### src/rtl/mem_pkg.sv
// Shared widths, command record and FSM encodings for the memory transaction driver.
package mem_pkg;

  localparam int ADDR_W = 5;
  localparam int DATA_W = 8;

  // One queued command: rd=1 for a read, rd=0 for a write.
  typedef struct packed {
    logic              rd;
    logic [ADDR_W-1:0] addr;
    logic [DATA_W-1:0] wdata;
  } mem_cmd_t;

  typedef logic [2:0] drv_state_t;

  localparam drv_state_t ST_IDLE    = 3'd0;
  localparam drv_state_t ST_WRITE   = 3'd1;
  localparam drv_state_t ST_READ    = 3'd2;
  localparam drv_state_t ST_CAPTURE = 3'd3;
  localparam drv_state_t ST_RESP    = 3'd4;

  // Event counter increment that sticks at all-ones instead of wrapping.
  function automatic logic [7:0] sat_inc(input logic [7:0] value);
    return (value == 8'hFF) ? value : value + 8'd1;
  endfunction

endpackage

### src/rtl/mem_cmd_fifo.sv
// Command FIFO: DEPTH entries of mem_cmd_t, show-ahead read port.
module mem_cmd_fifo
  import mem_pkg::*;
#(
  parameter int DEPTH = 4
) (
  input  logic     clk,
  input  logic     rst,
  input  logic     push,
  input  mem_cmd_t push_data,
  input  logic     pop,
  output mem_cmd_t pop_data,
  output logic     full,
  output logic     empty
);

  localparam int PTR_W = $clog2(DEPTH);
  localparam logic [PTR_W:0] FULL_CNT = (PTR_W + 1)'(DEPTH);

  mem_cmd_t         store [DEPTH];
  logic [PTR_W-1:0] wr_ptr;
  logic [PTR_W-1:0] rd_ptr;
  logic [PTR_W:0]   count;
  logic             do_push;
  logic             do_pop;

  assign full    = (count == FULL_CNT);
  assign empty   = (count == '0);
  assign do_push = push && !full;
  assign do_pop  = pop && !empty;

  // Head entry is visible combinationally so the FSM can decode it on the pop cycle.
  assign pop_data = store[rd_ptr];

  // Pointer and occupancy bookkeeping; pointers wrap naturally at DEPTH.
  always_ff @(posedge clk or posedge rst) begin
    if (rst) begin
      wr_ptr <= '0;
      rd_ptr <= '0;
      count  <= '0;
    end else begin
      // NOTE: state registers use non-blocking assignment so every flop samples pre-edge values.
      if (do_push) wr_ptr <= wr_ptr + 1'b1;
      if (do_pop)  rd_ptr <= rd_ptr + 1'b1;
      case ({do_push, do_pop})
        2'b10:   count <= count + 1'b1;
        2'b01:   count <= count - 1'b1;
        default: count <= count;
      endcase
    end
  end

  // Entry storage.
  // NOTE: payload array is deliberately not reset; occupancy alone decides validity.
  always_ff @(posedge clk) begin
    if (do_push) store[wr_ptr] <= push_data;
  end

endmodule

### src/rtl/mem_txn_driver.sv
// Transaction front end for a 32x8 synchronous memory: queues read/write
// commands, sequences the memory pins one command at a time and returns read data.
module mem_txn_driver
  import mem_pkg::*;
#(
  parameter int DEPTH = 4
) (
  input  logic              clk,
  input  logic              rst,
  input  logic              cmd_valid,
  output logic              cmd_ready,
  input  logic              cmd_read,
  input  logic              cmd_write,
  input  logic [ADDR_W-1:0] cmd_addr,
  input  logic [DATA_W-1:0] cmd_wdata,
  output logic              rsp_valid,
  input  logic              rsp_ready,
  output logic [ADDR_W-1:0] rsp_addr,
  output logic [DATA_W-1:0] rsp_rdata,
  output logic [ADDR_W-1:0] mem_addr,
  output logic [DATA_W-1:0] mem_data_in,
  output logic              mem_read,
  output logic              mem_write,
  input  logic [DATA_W-1:0] mem_data_out,
  output logic              busy,
  output logic [7:0]        wr_count,
  output logic [7:0]        rd_count,
  output logic [7:0]        err_count
);

  drv_state_t state;
  drv_state_t state_next;
  mem_cmd_t   push_data;
  mem_cmd_t   head;
  logic       fifo_full;
  logic       fifo_empty;
  logic       cmd_fire;
  logic       cmd_legal;
  logic       push;
  logic       pop;
  logic       rsp_fire;

  assign cmd_ready = !fifo_full;
  assign cmd_fire  = cmd_valid && cmd_ready;
  assign cmd_legal = cmd_read ^ cmd_write;
  assign push      = cmd_fire && cmd_legal;
  assign push_data = '{rd: cmd_read, addr: cmd_addr, wdata: cmd_wdata};
  assign pop       = (state == ST_IDLE) && !fifo_empty;
  assign rsp_fire  = (state == ST_RESP) && rsp_ready;

  mem_cmd_fifo #(.DEPTH(DEPTH)) u_fifo (
    .clk       (clk),
    .rst       (rst),
    .push      (push),
    .push_data (push_data),
    .pop       (pop),
    .pop_data  (head),
    .full      (fifo_full),
    .empty     (fifo_empty)
  );

  // Pin strobes decode straight from state so reset drops them without waiting for a clock.
  assign mem_write = (state == ST_WRITE);
  assign mem_read  = (state == ST_READ);
  assign rsp_valid = (state == ST_RESP);
  assign busy      = !fifo_empty || (state != ST_IDLE);

  // Next-state decode for the command sequencer.
  always_comb begin
    // NOTE: default first so every path assigns state_next and no latch is inferred.
    state_next = state;
    case (state)
      ST_IDLE:    if (!fifo_empty) state_next = head.rd ? ST_READ : ST_WRITE;
      ST_WRITE:   state_next = ST_IDLE;
      ST_READ:    state_next = ST_CAPTURE;
      ST_CAPTURE: state_next = ST_RESP;
      ST_RESP:    if (rsp_ready) state_next = ST_IDLE;
      default:    state_next = ST_IDLE;
    endcase
  end

  // Sequencer state register.
  always_ff @(posedge clk or posedge rst) begin
    if (rst) state <= ST_IDLE;
    else     state <= state_next;
  end

  // Memory address/data pins: loaded when a command leaves the FIFO, held otherwise.
  always_ff @(posedge clk or posedge rst) begin
    if (rst) begin
      mem_addr    <= '0;
      mem_data_in <= '0;
    end else if (pop) begin
      mem_addr <= head.addr;
      if (!head.rd) mem_data_in <= head.wdata;
    end
  end

  // Response payload: memory output is valid the cycle after the read strobe.
  always_ff @(posedge clk or posedge rst) begin
    if (rst) begin
      rsp_addr  <= '0;
      rsp_rdata <= '0;
    end else if (state == ST_CAPTURE) begin
      rsp_addr  <= mem_addr;
      rsp_rdata <= mem_data_out;
    end
  end

  // Saturating activity counters.
  always_ff @(posedge clk or posedge rst) begin
    if (rst) begin
      wr_count  <= '0;
      rd_count  <= '0;
      err_count <= '0;
    end else begin
      if (state == ST_WRITE)       wr_count  <= sat_inc(wr_count);
      if (rsp_fire)                rd_count  <= sat_inc(rd_count);
      if (cmd_fire && !cmd_legal)  err_count <= sat_inc(err_count);
    end
  end

endmodule

### config.mk
export PLATFORM = ihp-sg13g2
export DESIGN_NAME = mem_txn_driver
export DESIGN_NICKNAME = d
export VERILOG_FILES = /design/src/rtl/mem_pkg.sv /design/src/rtl/mem_cmd_fifo.sv /design/src/rtl/mem_txn_driver.sv
export SDC_FILE = /design/constraint.sdc
export NUM_CORES = 1
export LEC_CHECK = 0
export BUFFER_PORTS_ARGS = -buffer_cell sg13g2_buf_2
export CORE_MARGIN = 24
export CORE_UTILIZATION = 40
export CTS_BUF_LIST = sg13g2_buf_8
export CTS_CLUSTER_DIAMETER = 120
export DETAILED_ROUTE_END_ITERATION = 16
export PLACE_DENSITY = 0.64
export SYNTH_ARGS = -nofsm -noshare
export SYNTH_HDL_FRONTEND = slang
export SYNTH_HIERARCHICAL = 1
export SYNTH_SLANG_ARGS = --single-unit
### constraint.sdc
create_clock -name clk -period 1.6 [get_ports clk]
set_input_delay 0.24 -clock clk [delete_from_list [all_inputs] [get_ports clk]]
set_output_delay 0.24 -clock clk [all_outputs]
set_load 0.005 [all_outputs]
# == After elaboration in Yosys (flattened, before gate mapping) ==
# Memories as Yosys holds them, arrays and structs flattened.
# Cells that the tools add are included.
# word_totals
regBits,60
mem_bits_rw,56
in_bits,27
output_inout_bits,55
mem_count,1
elab_cells,63
# memory_table
memory,depth,width,rd,rd_ports_with_merged_regs,wr,line_no,rtl
u_fifo.store,4,14,1,0,1,mem_cmd_fifo.sv:20,mem_cmd_t store [DEPTH];
# classes
reduce_logical,20
addsub,7
bitwise_logic,5
mux,7
n_eq_ne,12
# ops
op,count
$add 8x1->8 const B,3
$eq 8x8->1 const B,3
$pmux 3 s4,1
$reduce_and 2->1,5
$logic_and 1x1->1,7
$eq 3x2->1 const B,2
$eq 3x3->1 const B,2
$logic_not 3->1,2
$mux 3,2
$pmux 3 s2,1
$add 2x1->2 const B,2
$not 1->1,4
$add 3x1->3 const B,1
$eq 3x1->1 const B,1
$logic_not 1->1,3
$reduce_bool 3->1,1
$sub 3x1->3 const B,1
$eq 2x1->1 const B,1
$eq 2x2->1 const B,1
$mux 1,2
$mux 2,1
$ne 2x1->1 const B,1
$ne 2x2->1 const B,1
$reduce_bool 2->1,1
2 further kinds,2

# == Longest topological paths before layout ==
# Gate-level depths: netlist of run 1.
# depth
depth_word,7
depth_mapped,11
mapped_depth_nobuf,9

# == Cells and area by module ==
# Netlist of run 1, hierarchy kept.
# modules_own_cells
module,cells_each,seq_area_each_um2,area_per_inst_um2,instances
mem_cmd_fifo,185,3086.3,5263.6,1
mem_txn_driver,201,2596.4,4329.2,1

# == Worst setup path after synthesis of run 1 ==
# OpenSTA, ideal clock, no wires.
# synth_path
path_type,reg2reg
startpoint,register u_fifo.count[0]
endpoint,memory u_fifo/store[1][0] (netlist bit)
path_stages_with_launch,12
n_path_buf,2
setup_ps,122
slack_ps,71
required_time_ps,1478
t_arrival_ps,1407
synth_period_minus_slack_ps,1529
cell_sequence,dfrbpq_1 buf_16 nor2_2 nand2_1 inv_2 nand2b_1 nor2b_1 nand2_1 a21oi_2 nor2b_2 buf_8 mux2_1
# synth_via
elab_chain_len,7
# synth_rtl
element,line_no,rtl
start: declaration,mem_cmd_fifo.sv:23,logic [PTR_W:0] count;
start signal: assignment,mem_cmd_fifo.sv:46,2'b10: count <= count + 1'b1;
start signal: assignment,mem_cmd_fifo.sv:47,2'b01: count <= count - 1'b1;
start signal: assignment,mem_cmd_fifo.sv:48,default: count <= count;
$eq 3x3->1,mem_cmd_fifo.sv:27,assign full = (count == FULL_CNT);
net fifo_full,mem_txn_driver.sv:35,logic fifo_full;
$logic_not 1->1,mem_txn_driver.sv:43,assign cmd_ready = !fifo_full;
$logic_and 1x1->1,mem_txn_driver.sv:44,assign cmd_fire = cmd_valid && cmd_ready;
$logic_and 1x1->1,mem_txn_driver.sv:46,assign push = cmd_fire && cmd_legal;
net push,mem_txn_driver.sv:39,logic push;
$logic_and 1x1->1,mem_cmd_fifo.sv:29,assign do_push = push && !full;
$mux 1,mem_cmd_fifo.sv:56,if (do_push) store[wr_ptr] <= push_data;
$mux 1 (implied by the code),mem_cmd_fifo.sv:56,
end: declaration,mem_cmd_fifo.sv:20,
# The timed path passes the listed nets, and every way through them passes these cells.

# == Worst setup path in the final report of run 1 ==
# layout_path
startpoint,register u_fifo.count[0]
endpoint,memory u_fifo/store[1][7] (netlist bit)
# Same word-level chain as after synthesis.

==> impl_metrics.csv, run 1 <==
group,metric,value,unit
finish,nets,612,
synthesis,yosys.area_share.simple,9.31,%
place,place_inst,534,
timing,hold_viol,0,
place,numPortBuffers,81,
synthesis,yosysWarningCount,4,
synthesis,synth_comb_area_leader,"multiplexers",
synthesis,avgSynthCellArea,24.9,um^2
status,violations,"max-fanout violations",
synthesis,synthCells,386,
cts,holdBufCountCts,0,
timing,fin_hold_ws,118,ps
die,io_pins,82,
timing,fmax,692,MHz
job,drv_cap,0,
timing,fin_crit_sh,90.3,%
routing,wl,16800,um
grt,grt_pass1_vias,3698,
grt,antenna_found_initial,0,
finish,final-instance-count-excl-fill,595,
hold_path,min_path_type,"in2reg",
cts,cts_setup_buffers,0,
worst_setup_path,cp-start-kind,"register",
synthesis,synth.distinct_cells,39,
routing,routed_via_density,5.75,
synthesis,ys_seq_area_share,59.2,%
synthesis,ys.flop_type,"dfrbpq_1",
finish,drive_gt1_share,26.7,%
timing,worstMarginPinSlew,466,ps
grt,grt-ovfl-total,0,
cts,cts.path.max_buffers,3,
cts,cts_tree,"done",
worst_setup_path,worstSetupPathType,"reg2reg",
routing,antenna_left,0,
synthesis,synth-compound-area-share,2.84,%
hold_path,hold_depth,2,
timing,fin_setup_tns,0,ps
timing,rsz0062_at_grt,"no",
routing,initialDrtViolationCount,158,
timing,finClkSkew,6.65,ps
finish,postLayoutCoreUtil,51.2,%
timing,setup_slack,155,ps
worst_setup_path,rr_startpoint,"u_fifo/count[0]$_DFFE_PP0P_",
cts,clock_latency,300,ps
status,status,"finished with violations",
cts,numCtsBuffers,49,
timing,min_period,1440,ps
die,row_count,40,
routing,vias,3420,
timing,setup_violations,0,
die,dieHeight,203,um
die,die-area,41200,um^2
worst_setup_path,rrSetupSlack,160,ps
worst_setup_path,crit_required,1780,ps
timing,max_slew_margin,81.4,%
worst_setup_path,r2r_cells,10,
cts,ctsRootBufferMaster,"buf_8",
cts,cts_sinks,116,
die,die_w,203,um
cts,clk_pin_slew,20,ps
finish,fillers,1256,
grt,grt_start_max_net_pins,17,
worst_setup_path,arrival,1620,ps
grt,grt_usage,5.59,%
hold_path,hold_end,"state[2]$_DFFE_PP0P_",
grt,grt_pass1_wl,25800,um
timing,slew_violations,0,
die,tap_cells,0,
worst_setup_path,endpoint_kind,"register",
finish,n_antenna_cell,0,
cts,htree_num_levels,5,
worst_setup_path,r2r-end,"u_fifo/store[1][7]$_DFFE_PP_",
hold_path,min_from,"rsp_ready",
synthesis,synth.area.mux_share,23.2,%
routing,drc,0,
place,dp_hpwl,12100,um
die,start_util,41.0,%
finish,area_growth,24.7,%
synthesis,synth_xor_area_share,1.21,%
routing,wl_per_cell,28.2,um
synthesis,ys_seq_elements,116,
synthesis,netlist_area,9590,um^2
worst_setup_path,worst-path-max-fanout,8,
place,gp_congestion,0.525,
power_and_ir_drop,p_per_area,1040,nW/um^2
place,preCtsSetupSlack,67.0,ps
power_and_ir_drop,vdd_drop_max,12.0,mV
power_and_ir_drop,p_leak,806,nW
timing,drv_fanout,1,
routing,first_pass_iters,4,
die,core,23400,um^2
==> layout make-up <==
cell class	instances	area, um^2	share of cell area, %
Sequential cell	116	5680	47.5
Inverter	15	83.5	0.698
Clock buffer	49	1160	9.66
Tie cell	56	406	3.40
Timing Repair Buffer	110	1060	8.86
Clock inverter	12	65.3	0.546
Multi-Input combinational cell	237	3510	29.3
==> worst max path at each step <==
stage | from | end | slack (ps) | depth (start not counted)
final | u_fifo/count[0]$_DFFE_PP0P_ | u_fifo/store[1][7]$_DFFE_PP_ | 160 | 10
after global routing | u_fifo/count[0]$_DFFE_PP0P_ | u_fifo/store[1][7]$_DFFE_PP_ | 1 | 10
after CTS | u_fifo/count[0]$_DFFE_PP0P_ | u_fifo/store[1][7]$_DFFE_PP_ | 130 | 10
after global placement | cmd_read | u_fifo/store[1][6]$_DFFE_PP_ | 90 | 8
after detailed placement | cmd_read | u_fifo/store[1][7]$_DFFE_PP_ | 70 | 8
after floorplan | u_fifo/count[0]$_DFFE_PP0P_ | u_fifo/store[1][0]$_DFFE_PP_ | 70 | 11
==> per-stage QoR <==
stage               power [mW]  instance area [um^2]
floorplan                 8.34                  9990
global placement          9.13                 10700
detailed placement        9.20                 10700
CTS                       12.5                 11900
global route              13.0                 12000
finish                    12.5                 12000
==> flip-flops by register name, summed over array words and instances, names as in the netlist <==
name,flops
u_fifo/store,56
err_count,8
mem_data_in,8
rd_count,8
rsp_rdata,8
wr_count,8
mem_addr,5
rsp_addr,5
state,3
u_fifo/count,3
u_fifo/rd_ptr,2
u_fifo/wr_ptr,2
==> cell families (layout without fill, tap and decap cells) <==
logic type | Yosys count | in the layout
other | 1 | 56
buffers and inverters | 32 | 186
and+or+nand+nor | 94 | 94
xor gates and xnor gates | 8 | 8
muxes | 107 | 107
DFF | 116 | 116
AOI/OAI and AO/OA | 28 | 28
==> power by group <==
group          switching, mW  internal, mW  total [mW]
clock                   1.03          2.26        3.29
sequential             0.599          5.76        6.36
combinational           1.06          1.74        2.80
total                   2.69          9.76        12.5
==> Yosys cell counts, types with 3 or more instances <==
master    instances  share of area [%]
nor2b_1           5               0.47
and2_1            3               0.28
dfrbpq_1        116                 59
inv_1            14               0.79
buf_4             3               0.45
nor2_2            3               0.34
or2_1             4               0.38
nand4_1           5               0.57
nor2_1           14                1.1
o21ai_1           9               0.85
buf_1             3               0.23
buf_8             5                1.2
buf_2             4               0.38
xnor2_1           6               0.91
mux4_1           14                5.6
nor3_1           10               0.95
nand2_1          19                1.4
mux2_1           89                 17
mux2_2            4               0.83
and4_1            3               0.45
nand3_1           9               0.85
nand2b_1          5               0.47
nor3_2            3               0.51
a21oi_1          15                1.4
==> worst max-delay path: stages, from the launching register on <==
cell      delay [ps]
dfrbpq_1         200
nor2_2            60
nand2_1           70
inv_2             50
nand2b_1         110
nor2b_1          130
nand2_1           90
a21oi_2          110
nor2b_2          160
buf_4            160
mux2_2           190
==> cell usage in the layout (no fill, tap or decap), types with 5 or more instances in the layout <==
cell type    n
buf_2       83
nand2b_1     5
buf_8       54
o21ai_1      9
nand4_1      5
inv_1       26
xnor2_1      6
buf_1       18
nor2b_1      5
nand3_1      9
a21oi_1     15
dfrbpq_1   116
nand2_1     19
mux4_1      14
nor3_1      10
tiehi       56
mux2_1      89
nor2_1      14
==> metal layers <==
metal	part of all wire [%]	wire [um]	track usage [%]	vias up
Metal1	-	-	-	1847
Metal2	53	8950	13.1	1541
Metal3	46	7720	9.59	32
Metal4	0.58	98	0	0
Metal5	0	0	0	-
==> what timing repair did <==
item | in CTS | in global routing
resized for setup | 0 | 3
endpoints found under the hold margin | 0 | 0
endpoints found under the setup margin | 0 | 12
Power figures use the tool's default switching activity.
==> run 2: changes to the inputs <==
Settings changed: REMOVE_ABC_BUFFERS from default to 1.
==> run 2 against run 1 <==
  * The run still ends with max-fanout violations unresolved
  * Design area fell by 0.65%
  * Sequential share of layout area rose by 0.31 points
  * First-iteration DRC count fell by 22%
  * Clock power barely moved
  * Global-route usage fell by 0.096 points
  * Sequential cell count did not move
  * Worst hold slack got worse by 15 ps
  * Combinational power barely moved
  * Cell count rose by 0.17%
  * Largest power group unchanged
==> impl_metrics.csv, run 2 (synthesis gave the netlist of run 1 again) <==
group,metric,value,unit
place,gp_congestion,0.573,
routing,first_pass_iters,4,
place,preCtsSetupSlack,84.5,ps
hold_path,min_path_type,"in2reg",
routing,initialDrtViolationCount,124,
status,violations,"max-fanout violations",
worst_setup_path,rr_startpoint,"u_fifo/count[0]$_DFFE_PP0P_",
grt,antenna_found_initial,0,
worst_setup_path,path_cells,"nor2_2 -> nand2_1 -> inv_2 -> nand2b_1 -> nor2b_1 -> nand2_1 -> a21oi_2 -> nor2b_2 -> buf_1 -> mux2_1",
timing,slew_violations,0,
routing,routed_via_density,5.61,
die,die-area,41200,um^2
worst_setup_path,cp-start-kind,"register",
power_and_ir_drop,p_leak,806,nW
cts,clk_pin_slew,20,ps
finish,drive_gt1_share,26.2,%
worst_setup_path,worst_path_max_delay_cell,"dfrbpq_1",
die,io_pins,82,
finish,fillers,1250,
timing,drv_fanout,1,
power_and_ir_drop,p_per_area,1040,nW/um^2
routing,wl_metal3,7790,um
worst_setup_path,worst-path-max-fanout,5,
cts,ctsResizeCount,0,
cts,clock_latency,300,ps
status,status,"finished with violations",
cts,holdBufCountCts,0,
timing,hold_viol,0,
finish,largest_reg_flops,56,
finish,area_growth,23.9,%
finish,fin_area,11900,um^2
finish,largest_register,"u_fifo/store",
worst_setup_path,crit_top_cell,"nand2_1",
hold_path,min_from,"rsp_ready",
timing,rsz0062_at_grt,"no",
die,dieHeight,203,um
die,core,23400,um^2
worst_setup_path,crit_required,1780,ps
routing,antenna_left,0,
timing,fmax,687,MHz
timing,fin_crit_sh,90.9,%
routing,drc,0,
finish,layout_commonest_cell,"dfrbpq_1",
routing,wl,16600,um
finish,postLayoutCoreUtil,50.9,%
power_and_ir_drop,vdd_drop_max,13.3,mV
finish,n_antenna_cell,0,
grt,grt_pass1_wl,25700,um
timing,fin_hold_ws,103,ps
die,tap_cells,0,
grt,grt_pass1_vias,3715,
timing,finClkSkew,6.55,ps
job,drv_cap,0,
cts,numCtsBuffers,49,
timing,setup_slack,145,ps
timing,min_period,1450,ps
worst_setup_path,crit_path_max_incr_delay,200,ps
finish,layout_common_cells,"116 x dfrbpq_1, 89 x mux2_1, 88 x buf_2, 56 x tiehi, 50 x buf_8",
routing,wl_metal2,8710,um
routing,wl_per_cell,27.8,um
worst_setup_path,arrival,1630,ps
die,row_count,40,
routing,vias,3345,
place,numPortBuffers,81,
cts,cts_sinks,116,
die,start_util,41.0,%
timing,setup_violations,0,
cts,cts.path.max_buffers,3,
die,die_w,203,um
routing,wl_metal4,76,um
place,place_area,10700,um^2
worst_setup_path,cp-startpoint,"u_fifo/count[0]$_DFFE_PP0P_",
place,place_inst,535,
worst_setup_path,path_delay_family,"simple AND/OR/NAND/NOR gates",
cts,ctsRootBufferMaster,"buf_8",
finish,nets,613,
cts,cts_tree,"done",
place,dp_hpwl,12400,um
cts,htree_num_levels,5,
grt,grt_start_max_net_pins,17,
finish,final-instance-count-excl-fill,596,
worst_setup_path,endpoint_kind,"register",
timing,worstMarginPinSlew,292,ps
grt,grt_usage,5.49,%
worst_setup_path,worstSetupPathType,"reg2reg",
cts,cts_setup_buffers,0,
timing,max_slew_margin,88.4,%
worst_setup_path,crit_buf_inv,2,
grt,grt-ovfl-total,0,
## run 2: changes by cell type in the layout (fill, tap and decap cells not counted), sizes merged
cell / change
buf: +1
## run 2: area by class of cell
cell class,count,area [um^2],share of cell area (%)
multi-input cells,237,3510,29.5
flip-flops and latches,116,5680,47.8
clock inverters,12,65.3,0.550
clock buffers,49,1160,9.73
tie cells,56,406,3.42
repair buffers,111,982,8.26
inverters,15,83.5,0.702
## run 2: where the power goes
group	internal (mW)	total [mW]	switching, mW
sequential	5.76	6.33	0.564
clock	2.26	3.28	1.03
combinational	1.73	2.78	1.05
## run 2: final timing paths
check,to,slack [ps],cells past startpoint
setup / recovery,u_fifo/store[1][9]$_DFFE_PP_,150,10
hold / removal,state[2]$_DFFE_PP0P_,100,2
setup reg to reg,u_fifo/store[1][9]$_DFFE_PP_,150,10
hold reg to reg,rd_count[0]$_DFFE_PP0P_,300,2
max in group asynchronous,rsp_rdata[0]$_DFFE_PP0P_,850,4
min in group asynchronous,err_count[4]$_DFFE_PP0P_,290,2
## run 2: per-layer routing
metal,track usage [%],vias to the layer above,share of wire (%)
Metal3,9.55,10,47
Metal4,0,0,0.46
Metal5,0,-,0
Metal2,12.7,1497,53
Metal1,-,1838,-
## run 2: metrics by stage
stage	power, mW	TNS, ps
after global routing	13.0	0
after global placement	9.11	0
after detailed placement	9.20	0
after CTS	12.5	0
after floorplan	8.15	-696
final	12.4	0
